<file path="config.mk">
export PLATFORM = ihp-sg13g2
export DESIGN_NAME = reset_sequencer_flat
export DESIGN_NICKNAME = d
export VERILOG_FILES = /design/src/rtl/reset_sequencer_pkg.sv /design/src/rtl/reset_sequencer_if.sv /design/src/rtl/reset_sequencer_sync_2ff.sv /design/src/rtl/reset_sequencer.sv /design/src/flat_wrapper.sv
export SDC_FILE = /design/constraint.sdc
export NUM_CORES = 1
export LEC_CHECK = 0
export BUFFER_PORTS_ARGS = -buffer_cell sg13g2_buf_2
export CORE_AREA = 24 24 104 107
export DETAILED_ROUTE_END_ITERATION = 10
export DIE_AREA = 0 0 128 131
export PLACE_DENSITY = 0.76
export RECOVER_POWER = 100
export SYNTH_ARGS = -nofsm -noshare
export SYNTH_HDL_FRONTEND = slang
export SYNTH_SLANG_ARGS = --single-unit
</file>
<file path="constraint.sdc">
create_clock -name clk -period 1.8 [get_ports clk]
set_input_delay 0.09 -clock clk [delete_from_list [all_inputs] [get_ports clk]]
set_output_delay 0.09 -clock clk [all_outputs]
set_load 0.01 [all_outputs]
</file>
<file path="src/rtl/reset_sequencer_pkg.sv">
// reset_sequencer shared types: FSM state encoding, default timing
// and the state-to-reset-output decode.
package reset_sequencer_pkg;

  typedef enum logic [2:0] {
    DCM_RST   = 3'd0,
    LOCK_WAIT = 3'd1,
    SETTLE    = 3'd2,
    CALIB     = 3'd3,
    RUN       = 3'd4,
    FAIL      = 3'd5,
    FAULT     = 3'd6
  } state_t;

  localparam int DEF_CNT_W          = 24;
  localparam int DEF_DCM_RST_CYCLES = 8;
  localparam int DEF_LOCK_TIMEOUT   = 33000;
  localparam int DEF_STABLE_CYCLES  = 1024;
  localparam int DEF_CALIB_TIMEOUT  = 3300000;
  localparam int DEF_MAX_RETRY      = 7;

  typedef struct packed {
    logic dcm_rst;
    logic ddr_rst;
    logic sys_rst;
    logic fault;
  } rst_out_t;

  function automatic rst_out_t decode(state_t s);
    rst_out_t o;
    o = '{dcm_rst: 1'b0, ddr_rst: 1'b1,
          sys_rst: 1'b1, fault: 1'b0};
    unique case (1'b1)
      (s == DCM_RST): o.dcm_rst = 1'b1;
      (s == CALIB):   o.ddr_rst = 1'b0;
      (s == RUN): begin
        o.ddr_rst = 1'b0;
        o.sys_rst = 1'b0;
      end
      (s == FAULT): begin
        o.dcm_rst = 1'b1;
        o.fault   = 1'b1;
      end
      default: ;
    endcase
    return o;
  endfunction

endpackage

</file>
<file path="src/rtl/reset_sequencer_if.sv">
// reset_sequencer board-side bundle: DCM/DDR status in,
// reset outputs and debug status out.
interface reset_sequencer_if;
  logic       locked;
  logic       calib_done;
  logic       dcm_rst;
  logic       ddr_rst;
  logic       sys_rst;
  logic       fault;
  logic [2:0] state;
  logic [3:0] retry_count;

  modport master (
    input  locked, calib_done,
    output dcm_rst, ddr_rst, sys_rst,
    output fault, state, retry_count
  );

  modport slave (
    output locked, calib_done,
    input  dcm_rst, ddr_rst, sys_rst,
    input  fault, state, retry_count
  );
endinterface

</file>
<file path="src/rtl/reset_sequencer_sync_2ff.sv">
// sync_2ff: two-flop synchroniser for one asynchronous level input,
// cleared by the synchronous reset.
module sync_2ff (
  input  logic clk,
  input  logic rst,
  input  logic d,
  output logic q
);
  logic meta;

  always_ff @(posedge clk) begin
    if (rst) begin
      meta <= 1'b0;
      q    <= 1'b0;
    end else begin
      meta <= d;
      q    <= meta;
    end
  end
endmodule

</file>
<file path="src/rtl/reset_sequencer.sv">
// reset_sequencer: DCM/DDR/system reset FSM on the raw board clock.
// RSTSEQ_CALIB_WAIT_EN adds the wait for DDR calib_done before sys_rst.
module reset_sequencer
  import reset_sequencer_pkg::*;
#(
  parameter int CNT_W          = DEF_CNT_W,
  parameter int DCM_RST_CYCLES = DEF_DCM_RST_CYCLES,
  parameter int LOCK_TIMEOUT   = DEF_LOCK_TIMEOUT,
  parameter int STABLE_CYCLES  = DEF_STABLE_CYCLES,
  parameter int CALIB_TIMEOUT  = DEF_CALIB_TIMEOUT,
  parameter int MAX_RETRY      = DEF_MAX_RETRY
) (
  input logic         clk,
  input logic         rst,
  reset_sequencer_if.master bus
);

  localparam longint LIM = longint'(1) << CNT_W;

  if (DCM_RST_CYCLES < 3 ||
      longint'(DCM_RST_CYCLES) >= LIM ||
      longint'(LOCK_TIMEOUT) >= LIM ||
      longint'(STABLE_CYCLES) >= LIM ||
      longint'(CALIB_TIMEOUT) >= LIM) begin : g_bad_timing
    $error("reset_sequencer: timing parameter out of range");
  end
  if (MAX_RETRY < 1 || MAX_RETRY > 15) begin : g_bad_retry
    $error("reset_sequencer: MAX_RETRY must be 1..15");
  end

  localparam logic [CNT_W-1:0] C_DCM    = CNT_W'(DCM_RST_CYCLES - 1);
  localparam logic [CNT_W-1:0] C_LOCK   = CNT_W'(LOCK_TIMEOUT - 1);
  localparam logic [CNT_W-1:0] C_STABLE = CNT_W'(STABLE_CYCLES - 1);
  localparam logic [CNT_W-1:0] C_CALIB  = CNT_W'(CALIB_TIMEOUT - 1);
  localparam logic [CNT_W-1:0] C_MAX    = '1;
  localparam logic [3:0]       R_MAX    = 4'(MAX_RETRY);

  logic             locked_s;
  logic             calib_s;
  state_t           state, state_n;
  logic [CNT_W-1:0] cnt;
  logic [3:0]       retry, retry_n, retry_inc;
  rst_out_t         outs;

  sync_2ff u_lock_sync (
    .clk (clk),
    .rst (rst),
    .d   (bus.locked),
    .q   (locked_s)
  );

`ifdef RSTSEQ_CALIB_WAIT_EN
  sync_2ff u_calib_sync (
    .clk (clk),
    .rst (rst),
    .d   (bus.calib_done),
    .q   (calib_s)
  );
`else
  logic unused_calib;
  assign unused_calib = bus.calib_done;
  assign calib_s      = 1'b0;
`endif

  assign retry_inc = (retry == R_MAX) ? retry : retry + 4'd1;

  always_comb begin
    state_n = state;
    retry_n = retry;
    case (state)
      DCM_RST:
        if (cnt == C_DCM) state_n = LOCK_WAIT;
      LOCK_WAIT:
        if (locked_s)           state_n = SETTLE;
        else if (cnt == C_LOCK) state_n = FAIL;
      SETTLE:
        if (!locked_s) state_n = FAIL;
        else if (cnt == C_STABLE) begin
`ifdef RSTSEQ_CALIB_WAIT_EN
          state_n = CALIB;
`else
          state_n = RUN;
`endif
        end
      // lock loss outranks calib_done and the timeout
      CALIB:
        if (!locked_s)           state_n = FAIL;
        else if (calib_s)        state_n = RUN;
        else if (cnt == C_CALIB) state_n = FAIL;
      RUN:
        if (!locked_s) state_n = FAIL;
      FAIL: begin
        retry_n = retry_inc;
        state_n = (retry_inc >= R_MAX) ? FAULT : DCM_RST;
      end
      default: state_n = FAULT;
    endcase
    if (state_n == RUN && state != RUN) retry_n = '0;
  end

  always_ff @(posedge clk) begin
    if (rst) begin
      state <= DCM_RST;
      cnt   <= '0;
      retry <= '0;
      outs  <= decode(DCM_RST);
    end else begin
      state <= state_n;
      retry <= retry_n;
      outs  <= decode(state_n);
      if (state_n != state) cnt <= '0;
      else if (cnt != C_MAX) cnt <= cnt + 1'b1;
    end
  end

  assign bus.dcm_rst     = outs.dcm_rst;
  assign bus.ddr_rst     = outs.ddr_rst;
  assign bus.sys_rst     = outs.sys_rst;
  assign bus.fault       = outs.fault;
  assign bus.state       = state;
  assign bus.retry_count = retry;

endmodule

</file>
<file path="src/flat_wrapper.sv">
// flat-port wrapper written by rule: the top's interface ports become plain ports
module reset_sequencer_flat import reset_sequencer_pkg::*;
#(
  parameter int CNT_W          = DEF_CNT_W,
  parameter int DCM_RST_CYCLES = DEF_DCM_RST_CYCLES,
  parameter int LOCK_TIMEOUT   = DEF_LOCK_TIMEOUT,
  parameter int STABLE_CYCLES  = DEF_STABLE_CYCLES,
  parameter int CALIB_TIMEOUT  = DEF_CALIB_TIMEOUT,
  parameter int MAX_RETRY      = DEF_MAX_RETRY
)
  (clk, rst, bus_locked, bus_calib_done, bus_dcm_rst, bus_ddr_rst, bus_sys_rst, bus_fault, bus_state, bus_retry_count);
  reset_sequencer_if bus_i ();
  input logic clk;
  input logic rst;
  input wire logic [$bits(bus_i.locked)-1:0] bus_locked;
  input wire logic [$bits(bus_i.calib_done)-1:0] bus_calib_done;
  output wire logic [$bits(bus_i.dcm_rst)-1:0] bus_dcm_rst;
  output wire logic [$bits(bus_i.ddr_rst)-1:0] bus_ddr_rst;
  output wire logic [$bits(bus_i.sys_rst)-1:0] bus_sys_rst;
  output wire logic [$bits(bus_i.fault)-1:0] bus_fault;
  output wire logic [$bits(bus_i.state)-1:0] bus_state;
  output wire logic [$bits(bus_i.retry_count)-1:0] bus_retry_count;
  assign bus_i.locked = bus_locked;
  assign bus_i.calib_done = bus_calib_done;
  assign bus_dcm_rst = bus_i.dcm_rst;
  assign bus_ddr_rst = bus_i.ddr_rst;
  assign bus_sys_rst = bus_i.sys_rst;
  assign bus_fault = bus_i.fault;
  assign bus_state = bus_i.state;
  assign bus_retry_count = bus_i.retry_count;
  reset_sequencer #(.CNT_W(CNT_W), .DCM_RST_CYCLES(DCM_RST_CYCLES), .LOCK_TIMEOUT(LOCK_TIMEOUT), .STABLE_CYCLES(STABLE_CYCLES), .CALIB_TIMEOUT(CALIB_TIMEOUT), .MAX_RETRY(MAX_RETRY)) u_core (.clk(clk), .rst(rst), .bus(bus_i));
endmodule
</file>
# == Word level (Yosys, flattened, before mapping) ==
# Index checks and enable logic that the tools add are counted.
# word_totals
reg_bits,37
output_inout_bits,11
word_cells,50
# classes
muxes,15
magnitude_cmp,1
n_eq_ne,16
addsub,2
n_reduce_logical,7
# op_table
operator,count
3-bit two-way mux,9
"24-bit by 1-bit adder with 24-bit output, second input constant",1
"24-bit by 10-bit equality test with 1-bit output, second input constant",1
"24-bit by 16-bit equality test with 1-bit output, second input constant",1
"24-bit by 22-bit equality test with 1-bit output, second input constant",1
"24-bit by 3-bit equality test with 1-bit output, second input constant",1
"24-bit inequality test, second input constant",1
3-bit one-hot mux with 6 select lines,1
"3-bit equality test, second input constant",4
"3-bit by 2-bit equality test with 1-bit output, second input constant",3
2-bit OR reduction,4
3-bit logical NOT,2
"4-bit by 1-bit adder with 4-bit output, second input constant",1
"4-bit by 3-bit equality test with 1-bit output, second input constant",1
"4-bit by 3-bit greater-or-equal comparator with 1-bit output, second input constant",1
1-bit two-way mux,4
4-bit two-way mux,1
"3-bit by 1-bit equality test with 1-bit output, second input constant",1
3-bit inequality test,1
"3-bit inequality test, second input constant",1
1-bit logical AND,1

# == Logic depth before layout (Yosys ltp) ==
# Gate-level depths: netlist of run 1.
# depth
word_depth,8
ltp_mapped,9

# == Cells and area by module ==
# Synthesis of run 1 repeated with hierarchy kept, for this count alone.
# hier_totals
hier_cells,239
hier_area_um2,3850.1
# modules_own_cells
mod,cells_each,seq_area_each_um2,area_per_inst_um2,n_inst
reset_sequencer,234,1714.6,3726.7,1
sync_2ff,5,98.0,123.4,1

# == Worst setup path before layout of run 1 ==
# Ideal clock, no wire load.
# synth_path
path_type,reg-to-reg
from,register u_core.cnt[7]
to,"register u_core.retry[1], in the netlist u_core.bus.retry_count[1]"
path_stages_with_launch,6
setup_slack_ns,0.431
period_less_slack_ns,1.369
arrival_time_ns,1.237
setup_time_ns,0.132
required_time_ns,1.668
path_cell_list,dfrbpq_1 > and4_1 > nand4_1 > or4_1 > a221oi_1 > nor4_1
# synth_via
elab_chain_cells,7
elab_cells_between_ends,15
classes_between,eq/ne (5); mux (8); reduce/logical (2)
# synth_lines
item,line_no,rtl
start: declaration,reset_sequencer.sv:41,logic [CNT_W-1:0] cnt;
start signal: assignment,reset_sequencer.sv:112,else if (cnt != C_MAX) cnt <= cnt + 1'b1;
24-bit by 22-bit equality test with 1-bit output (tied with other cells),reset_sequencer.sv:89,else if (cnt == C_CALIB) state_n = FAIL;
3-bit two-way mux (on tied branches),"reset_sequencer.sv:89, reset_sequencer.sv:75, reset_sequencer.sv:78",
3-bit two-way mux (on tied branches),"reset_sequencer.sv:87, reset_sequencer.sv:74, reset_sequencer.sv:77",
3-bit one-hot mux with 6 select lines *,reset_sequencer.sv:70,case (state)
3-bit equality test *,reset_sequencer.sv:98,if (state_n == RUN && state != RUN) retry_n = '0;
1-bit logical AND *,reset_sequencer.sv:98,
2-bit OR reduction (no source line) *,n/a,
end signal: assignment,reset_sequencer.sv:109,retry <= retry_n;
end: declaration,reset_sequencer.sv:42,"logic [3:0] retry, retry_n, retry_inc;"
# Every way passes the cells marked *; elsewhere a longest branch is shown, timed or not.
# A chain may end at the register's enable or synchronous reset.

# == Final worst setup path of run 1 ==
# layout_path
from,register u_core.cnt[7]
to,"register u_core.retry[2], in the netlist u_core.bus.retry_count[2]"
# Same word-level chain as after synthesis.

==> results of run 1 <==
-- cells by family (layout without fill, tap and decap cells) --
group                  after synthesis  after routing  share of synthesized area [%]
other                                1             37                          0.199
AO/OA/AOI/OAI                       27             27                           7.35
buffers and inverters               10             42                           1.84
XOR/XNOR                            16             16                           6.36
flip-flops                          37             37                           49.6
multiplexers                         1              1                          0.497
AND/OR/NAND/NOR                    138            138                           34.2
-- layer usage --
layer	global-route usage (%)	vias up	part of all wire (%)
Metal1	-	929	-
Metal2	13.1	755	55
Metal3	8.07	22	43
Metal4	0	0	1.7
Metal5	0	-	0
-- area by class of cell --
class | instances | area, sq um | share of cell area, %
Clock buffer | 9 | 131 | 3.10
Sequential cell | 37 | 1810 | 43.0
Multi-Input combinational cell | 182 | 1770 | 41.9
Tie cell | 37 | 269 | 6.37
Timing Repair Buffer | 25 | 194 | 4.60
Inverter | 5 | 27.2 | 0.645
Clock inverter | 3 | 16.3 | 0.387
-- cell usage after synthesis (all sizes together) (2+ instances only) --
cell / n / area share [%]
dfrbpq: 37 / 50
nor2: 36 / 7.1
nand2: 17 / 3.4
nor3: 16 / 4.0
a21oi: 13 / 3.2
nand4: 10 / 3.0
nand2b: 9 / 2.2
nor2b: 9 / 2.2
o21ai: 9 / 2.2
xor2: 9 / 3.6
and2: 8 / 2.0
nand3: 8 / 2.0
nor4: 8 / 2.4
and3: 7 / 2.4
xnor2: 7 / 2.8
and4: 5 / 2.0
buf: 5 / 1.1
inv: 5 / 0.74
or2: 4 / 0.99
a221oi: 3 / 1.2
a21o: 2 / 0.70
-- worst register-to-register path: cells and delay by family (launching register included) --
kind / cells / stage delay, ps
simple gates: 4 / 730
compound gates: 1 / 330
buf+inv: 1 / 160
flops: 1 / 240
-- where the power goes --
part | total (mW) | switching (mW) | internal [mW]
combinational | 0.0372 | 0.0239 | 0.0133
clock | 0.363 | 0.175 | 0.188
sequential | 1.12 | 0.00571 | 1.11
-- how the worst max path moves through the flow --
stage                         startpoint                   endpoint  slack, ps
final                      u_core.cnt[7]  u_core.bus.retry_count[2]        220
after global routing      u_core.cnt[10]              u_core.cnt[2]         70
after floorplan            u_core.cnt[7]  u_core.bus.retry_count[1]        430
after detailed placement   u_core.cnt[7]  u_core.bus.retry_count[2]        260
after global placement    u_core.cnt[10]              u_core.cnt[1]        260
after CTS                  u_core.cnt[7]  u_core.bus.retry_count[2]        250
==> impl_metrics.tcl, run 1 <==
set metrics [dict create \
    final.setup_skew_ps 4.42 \
    slowest_delay_ps 330 \
    min_from "rst" \
    place_inst 285 \
    place_congestion 0.449 \
    antenna_found_initial 0 \
    cts_tree "done" \
    grt_pass1_vias 1720 \
    path_max_fanout 7 \
    drv_fanout 0 \
    yosysSeqAreaShare_pct 49.6 \
    worstSetupPathType "register to register" \
    drive_gt1_share_pct 4.03 \
    period_minus_slack_ps 1580 \
    port_buffers 13 \
    cts_setup_buffers 0 \
    grt_overflow 0 \
    pre_cts_ws_ps 263 \
    die_y_um 131 \
    drc_errors 0 \
    slew_violations 0 \
    drt_first_pass_iters 4 \
    yosysUniqueCellTypes 26 \
    timing.rr.start "u_core.cnt[7]" \
    setup_viol 0 \
    fin_crit_sh_pct 87.9 \
    rrSetupSlack_ps 220 \
    holdPathEnd "u_core.u_lock_sync.meta" \
    startpoint_type "register" \
    final_util_pct 66.7 \
    cp-end-kind "register" \
    timing.rr.end "u_core.bus.retry_count[2]" \
    yosys_warnings 1 \
    antenna_cells 0 \
    cts_sinks 37 \
    wl_metal4_um 101 \
    tap_cells 0 \
    avgSynthCellArea_sq_um 15.9 \
    final_cell_mix "37 x dfrbpq_1, 37 x tiehi, 36 x nor2_1, 22 x buf_1, 17 x nand2_1" \
    rsz0062_at_grt "no" \
    irDropWorstVdd_mv 3.19 \
    placed_cell_area_sq_mm 0.00407 \
    dp_hpwl_mm 4.57 \
    outcome "finished, final reports clean" \
    postLayoutCellArea_sq_mm 0.00422 \
    final_cells 298 \
    whs_ps 30.2 \
    vias 1706 \
    nets 301 \
    start_util_pct 57.8 \
    cts.root.buffer_cell "buf_4" \
    fill_cells 344 \
    grt_max_degree 9 \
    reg2reg_depth 6 \
    synthToLayoutAreaGrowth_pct 15.4 \
    dieArea_sq_mm 0.0168 \
    post_synth_inst_count 230 \
    routed_wl_mm 5.88 \
    core_region_area_sq_mm 0.00633 \
    synth_area_sq_mm 0.00365 \
    h-tree-depth 3 \
    num_io_pins 15 \
    hold_depth 2 \
    maxCapViolCount 0 \
    routed_via_density 5.72 \
    p_total_mw 1.52 \
    tightest_slew_ps 337 \
    regMostFlops "u_core.cnt" \
    clk_latency_ps 220 \
    clkTransAtPathRegs_ps 40 \
    critical-path-top-delay-family "simple AND/OR/NAND/NOR gates" \
    track_usage_pct 5.17 \
    path_cells "and4_1 > nand4_1 > buf_1 > or4_1 > a221oi_1 > nor4_1" \
    cts-buffers-inserted 9 \
    required_ps 1890 \
    hold_buffers 0 \
    wl_metal2_mm 3.24 \
    slowest_stage "a221oi_1" \
    slew_headroom_pct 86.6 \
    setup_slack_ps 218 \
    antenna_left 0 \
    hold_class "input pin to register" \
    crit_cells 6 \
    largest_reg_flops 24 \
    worst-path-buf-inv 1 \
    grt_pass1_wl_mm 9.85 \
    ys.flop_type "dfrbpq_1" \
    fin_setup_tns_ps 0 \
    p_leak_nw 144 \
    drtIter0Drc 126 \
    rows 21 \
    wire_per_inst_um 19.7 \
    cts_resized 0 \
    die_w_um 128 \
    cts.path.max_buffers 2 \
    fmax_mhz 632 \
    yosys_register_bits 37 \
    worstPathArrival_ps 1670 \
    wl_metal3_mm 2.54 \
    pwr_density_cell_mw_per_mm2 360 \
    final_hold_viol_count 0 \
]
No activity file was read; power rests on OpenSTA's default activity.
==> run 2: changes to the inputs <==
--- a/config.mk
+++ b/config.mk
@@ -11,2 +11,3 @@
 export DIE_AREA = 0 0 128 131
+export GPL_ROUTABILITY_DRIVEN = 0
 export PLACE_DENSITY = 0.76
==> constraint.sdc (replaced) <==
create_clock -name clk -period 1.8 [get_ports clk]
set_input_delay 0.36 -clock clk [delete_from_list [all_inputs] [get_ports clk]]
set_output_delay 0.36 -clock clk [all_outputs]
set_load 0.01 [all_outputs]
==> impl_metrics.tcl, run 2 (synthesis gave the netlist of run 1 again) <==
set metrics [dict create \
    rows 21 \
    combPwrFrac_pct 2.4 \
    final_cells 298 \
    timing.rr.start "u_core.cnt[10]" \
    drv_fanout 0 \
    tap_cells 0 \
    irDropWorstVdd_mv 3.25 \
    final_util_pct 66.5 \
    final_hold_viol_count 0 \
    maxCapViolCount 0 \
    p_leak_nw 142 \
    port_buffers 13 \
    p_total_mw 1.52 \
    required_ps 1890 \
    slew_violations 0 \
    vias 1696 \
    crit_start "u_core.cnt[10]" \
    pre_cts_ws_ps 255 \
    grt_use_metal3_pct 7.90 \
    drt_first_pass_iters 4 \
    cts.root.buffer_cell "buf_4" \
    drtIter0Drc 78 \
    final.setup_skew_ps 5.13 \
    top_usage_layer "Metal2" \
    path_max_fanout 7 \
    clkTransAtPathRegs_ps 40 \
    place_inst 286 \
    min_from "u_core.u_lock_sync.meta" \
    antenna_left 0 \
    routed_via_density 5.69 \
    worstPathArrival_ps 1660 \
    hold_buffers 0 \
    fin_setup_tns_ps 0 \
    cts.path.max_buffers 2 \
    outcome "finished, final reports clean" \
    h-tree-depth 3 \
    metal2_usage_pct 13.7 \
    fin_crit_sh_pct 87.2 \
    setup_slack_ps 230 \
    rsz0062_at_grt "no" \
    grt_pass1_vias 1685 \
    dieArea_sq_mm 0.0168 \
    cts_sinks 37 \
    slew_headroom_pct 87.4 \
    drc_errors 0 \
    fill_cells 347 \
    use_metal4_pct 0 \
    drive_gt1_share_pct 4.03 \
    cts-buffers-inserted 9 \
    internal_power_mw 1.31 \
    final_cell_mix "37 x dfrbpq_1, 37 x tiehi, 36 x nor2_1, 23 x buf_1, 17 x nand2_1" \
    grt_max_degree 9 \
    cts_resized 0 \
    tightest_slew_ps 315 \
    start_util_pct 57.8 \
    die_w_um 128 \
    routed_wl_mm 5.76 \
    largest_reg_flops 24 \
    antenna_found_initial 0 \
    dp_hpwl_mm 4.51 \
    clk_latency_ps 230 \
    synthToLayoutAreaGrowth_pct 15.1 \
    setup_viol 0 \
    wire_per_inst_um 19.3 \
    grt_overflow 0 \
    worstSetupPathType "register to register" \
    regMostFlops "u_core.cnt" \
    p_seq_share_pct 73.3 \
    cts_setup_buffers 0 \
    antenna_cells 0 \
    track_usage_pct 5.25 \
    hold_class "register to register" \
    cts_tree "done" \
    p_sw_uw 211 \
    power.share.switching_pct 13.9 \
    pwr_density_cell_mw_per_mm2 362 \
    clockPowerShare_pct 24.3 \
    startpoint_type "register" \
    num_io_pins 15 \
    core_region_area_sq_mm 0.00633 \
    cp-end-kind "register" \
    nets 301 \
    grt_pass1_wl_mm 9.89 \
    die_y_um 131 \
    period_minus_slack_ps 1570 \
    fmax_mhz 637 \
]
[run 2: per-stage QoR]
| stage | hold WS [ps] | area (sq um) |
|---|---|---|
| finish | 265 | 4210 |
| floorplan | 246 | 3920 |
| global route | 268 | 4210 |
| global placement | 248 | 4080 |
| CTS | 267 | 4230 |
| detailed placement | 251 | 4080 |
[run 2: worst max-delay path: stages, from the launching register on]
cell and delay (ps):
dfrbpq_1 240, nor4_1 280, nand2_1 150, nor3_1 150, a221oi_1 160, a221oi_1 330
nor4_1 120
[run 2: area by class of cell]
| cell class | instances | area, sq um | share of cell area [%] |
|---|---|---|---|
| inverters | 5 | 27.2 | 0.647 |
| clock inverters | 3 | 16.3 | 0.388 |
| tie cells | 37 | 269 | 6.38 |
| flip-flops and latches | 37 | 1810 | 43.1 |
| clock buffers | 9 | 131 | 3.10 |
| multi-input cells | 182 | 1770 | 42.0 |
| repair buffers | 25 | 185 | 4.40 |
[run 2: final timing paths]
kind              slack, ps  depth (start not counted)                         to
setup / recovery        230                          6  u_core.bus.retry_count[2]
hold reg to reg         260                          1       u_core.u_lock_sync.q
hold / removal          260                          1       u_core.u_lock_sync.q
setup reg to reg        230                          6  u_core.bus.retry_count[2]
[run 2: power groups by stage]
| stage | logic [mW] | registers (mW) | clock network [mW] |
|---|---|---|---|
| 2_1_floorplan | 0.0278 | 1.13 | 0 |
| 3_3_place_gp | 0.0348 | 1.13 | 0 |
| 3_5_place_dp | 0.0360 | 1.13 | 0 |
| 4_1_cts | 0.0363 | 1.12 | 0.381 |
| 5_1_grt | 0.0429 | 1.12 | 0.418 |
| 6_report | 0.0369 | 1.12 | 0.370 |
[run 2: layer usage]
layer	up-vias	routed length, um
Metal1	934	-
Metal2	741	3160
Metal3	21	2510
Metal4	0	87
Metal5	-	0
==> run 3: changes to the inputs <==
CORE_AREA = 24 24 116 119   (was 24 24 104 107)
DIE_AREA = 0 0 140 143   (was 0 0 128 131)
PLACE_DENSITY = 0.62   (was 0.76)
clock period = 1.4 ns   (was 1.8 ns; I/O delays follow)
==> impl_metrics.tcl, run 3 (synthesis gave the netlist of run 1 again) <==
set metrics [dict create \
    grt_pass1_wl_mm 10.9 \
    cp-end-kind "register" \
    hold_buffers 0 \
    die_y_um 143 \
    min_from "bus_locked" \
    worst-path-buf-inv 3 \
    critical-path-top-delay-family "simple AND/OR/NAND/NOR gates" \
    maxCapViolCount 0 \
    p_seq_share_pct 71.2 \
    timing.rr.start "u_core.cnt[8]" \
    startpoint_type "register" \
    slowest_stage "dfrbpq_2" \
    setup_viol 0 \
    p_sw_uw 304 \
    pwr_density_cell_mw_per_mm2 410 \
    reg2reg_depth 9 \
    dp_hpwl_mm 5.01 \
    slew_violations 0 \
    h-tree-depth 3 \
    grt_pass1_vias 1917 \
    track_usage_pct 4.82 \
    tightest_slew_ps 252 \
    die_w_um 140 \
    drv_fanout 0 \
    fmax_mhz 742 \
    internal_power_mw 1.71 \
    postLayoutCellArea_sq_mm 0.00491 \
    final_hold_viol_count 0 \
    routed_wl_mm 6.63 \
    holdPathEnd "u_core.u_lock_sync.meta" \
    final_cells 348 \
    combPwrFrac_pct 3.9 \
    timing.rr.end "u_core.cnt[22]" \
    clkTransAtPathRegs_ps 50 \
    port_buffers 13 \
    cts-buffers-inserted 9 \
    vias 1846 \
    routed_via_density 5.30 \
    grt_max_degree 9 \
    tap_cells 0 \
    nets 351 \
    path_cells "and4_2 > nand4_1 > buf_2 > buf_4 > nor3_2 > buf_2 > nand3_1 > nor2_2 > nor3_2" \
    drc_errors 0 \
    clockPowerShare_pct 24.9 \
    period_minus_slack_ps 1350 \
    fin_crit_sh_pct 96.2 \
    rrSetupSlack_ps 50 \
    slew_headroom_pct 89.9 \
    fin_setup_tns_ps 0 \
    antenna_left 0 \
    outcome "finished, final reports clean" \
    antenna_found_initial 0 \
    irDropWorstVdd_mv 3.06 \
    worstSetupPathType "register to register" \
    cts_sinks 37 \
    final_util_pct 59.1 \
    antenna_cells 0 \
    regMostFlops "u_core.cnt" \
    cts.path.max_buffers 2 \
    p_leak_nw 233 \
    power.share.switching_pct 15.1 \
    synthToLayoutAreaGrowth_pct 34.5 \
    worstPathArrival_ps 1460 \
    place_inst 326 \
    core_region_area_sq_mm 0.00832 \
    start_util_pct 43.9 \
    rows 24 \
    final.setup_skew_ps 8.74 \
    hold_class "input pin to register" \
    num_io_pins 15 \
    cts.root.buffer_cell "buf_4" \
    placed_cell_area_sq_mm 0.00444 \
    clk_latency_ps 230 \
    slowest_delay_ps 200 \
    cts_tree "done" \
    rsz0062_at_grt "yes" \
    path_max_fanout 5 \
    largest_reg_flops 24 \
    layout_commonest_cell "buf_1" \
    required_ps 1520 \
    drt_first_pass_iters 4 \
    drtIter0Drc 69 \
    hold_depth 2 \
    dieArea_sq_mm 0.0200 \
    p_total_mw 2.01 \
    wire_per_inst_um 19.1 \
    grt_overflow 0 \
    final_cell_mix "56 x buf_1, 37 x tiehi, 30 x dfrbpq_1, 28 x nor2_1, 17 x nand2_1" \
    drive_gt1_share_pct 17.0 \
]
==> run 3: cell types whose count changed in the layout (fill, tap and decap cells not counted), sizes merged <==
cell | previous run | this run
buf | 34 | 84
==> run 3: layer usage <==
layer	GRT usage, %	up-vias	wire length (um)
Metal5	0	-	0
Metal4	0	0	43
Metal3	7.58	12	2830
Metal2	12.3	797	3760
Metal1	-	1037	-
==> run 3: stage by stage <==
step                      worst slack (ps)  hold slack (ps)
final                                 53.0              202
after floorplan                       30.8              246
after global routing                 -69.2              180
after CTS                            -10.6              190
after detailed placement             -86.0              250
after global placement               -49.9              250
==> run 3: layout make-up <==
type,count,area (sq um)
Tie cell,37,269
Clock inverter,3,16.3
Inverter,5,27.2
Clock buffer,9,131
Multi-Input combinational cell,182,1910
Timing Repair Buffer,75,740
Fill cell,472,3400
Sequential cell,37,1830
==> run 3: power groups by stage <==
stage	logic, mW	registers (mW)	clock network, mW
CTS	0.0608	1.43	0.518
floorplan	0.0357	1.45	0
detailed placement	0.0601	1.45	0
global route	0.0863	1.43	0.569
finish	0.0781	1.43	0.502
global placement	0.0599	1.45	0
==> run 3: worst register-to-register path, stage delays in order, from the launching register on <==
cell	delay, ps
dfrbpq_2	200
and4_2	200
nand4_1	110
buf_2	110
buf_4	90
nor3_2	90
buf_2	120
nand3_1	160
nor2_2	90
nor3_2	50
==> run 3: timing repair <==
item                                   CTS  global route
pin swaps                                3            24
endpoints found under the hold margin    0             0
setup buffers                            4             6
gates resized for setup                  5            40
setup endpoints to repair               17            30
==> run 3: how the worst max path moves through the flow <==
| stage | cells past startpoint | to | from | slack (ps) |
|---|---|---|---|---|
| after CTS | 9 | u_core.cnt[15] | u_core.cnt[8] | -10 |
| after global placement | 8 | u_core.cnt[22] | u_core.cnt[8] | -50 |
| after detailed placement | 7 | u_core.cnt[18] | u_core.cnt[8] | -90 |
| after floorplan | 5 | u_core.bus.retry_count[1] | u_core.cnt[7] | 30 |
| after global routing | 9 | u_core.cnt[22] | u_core.cnt[7] | -70 |
| final | 9 | u_core.cnt[22] | u_core.cnt[8] | 50 |
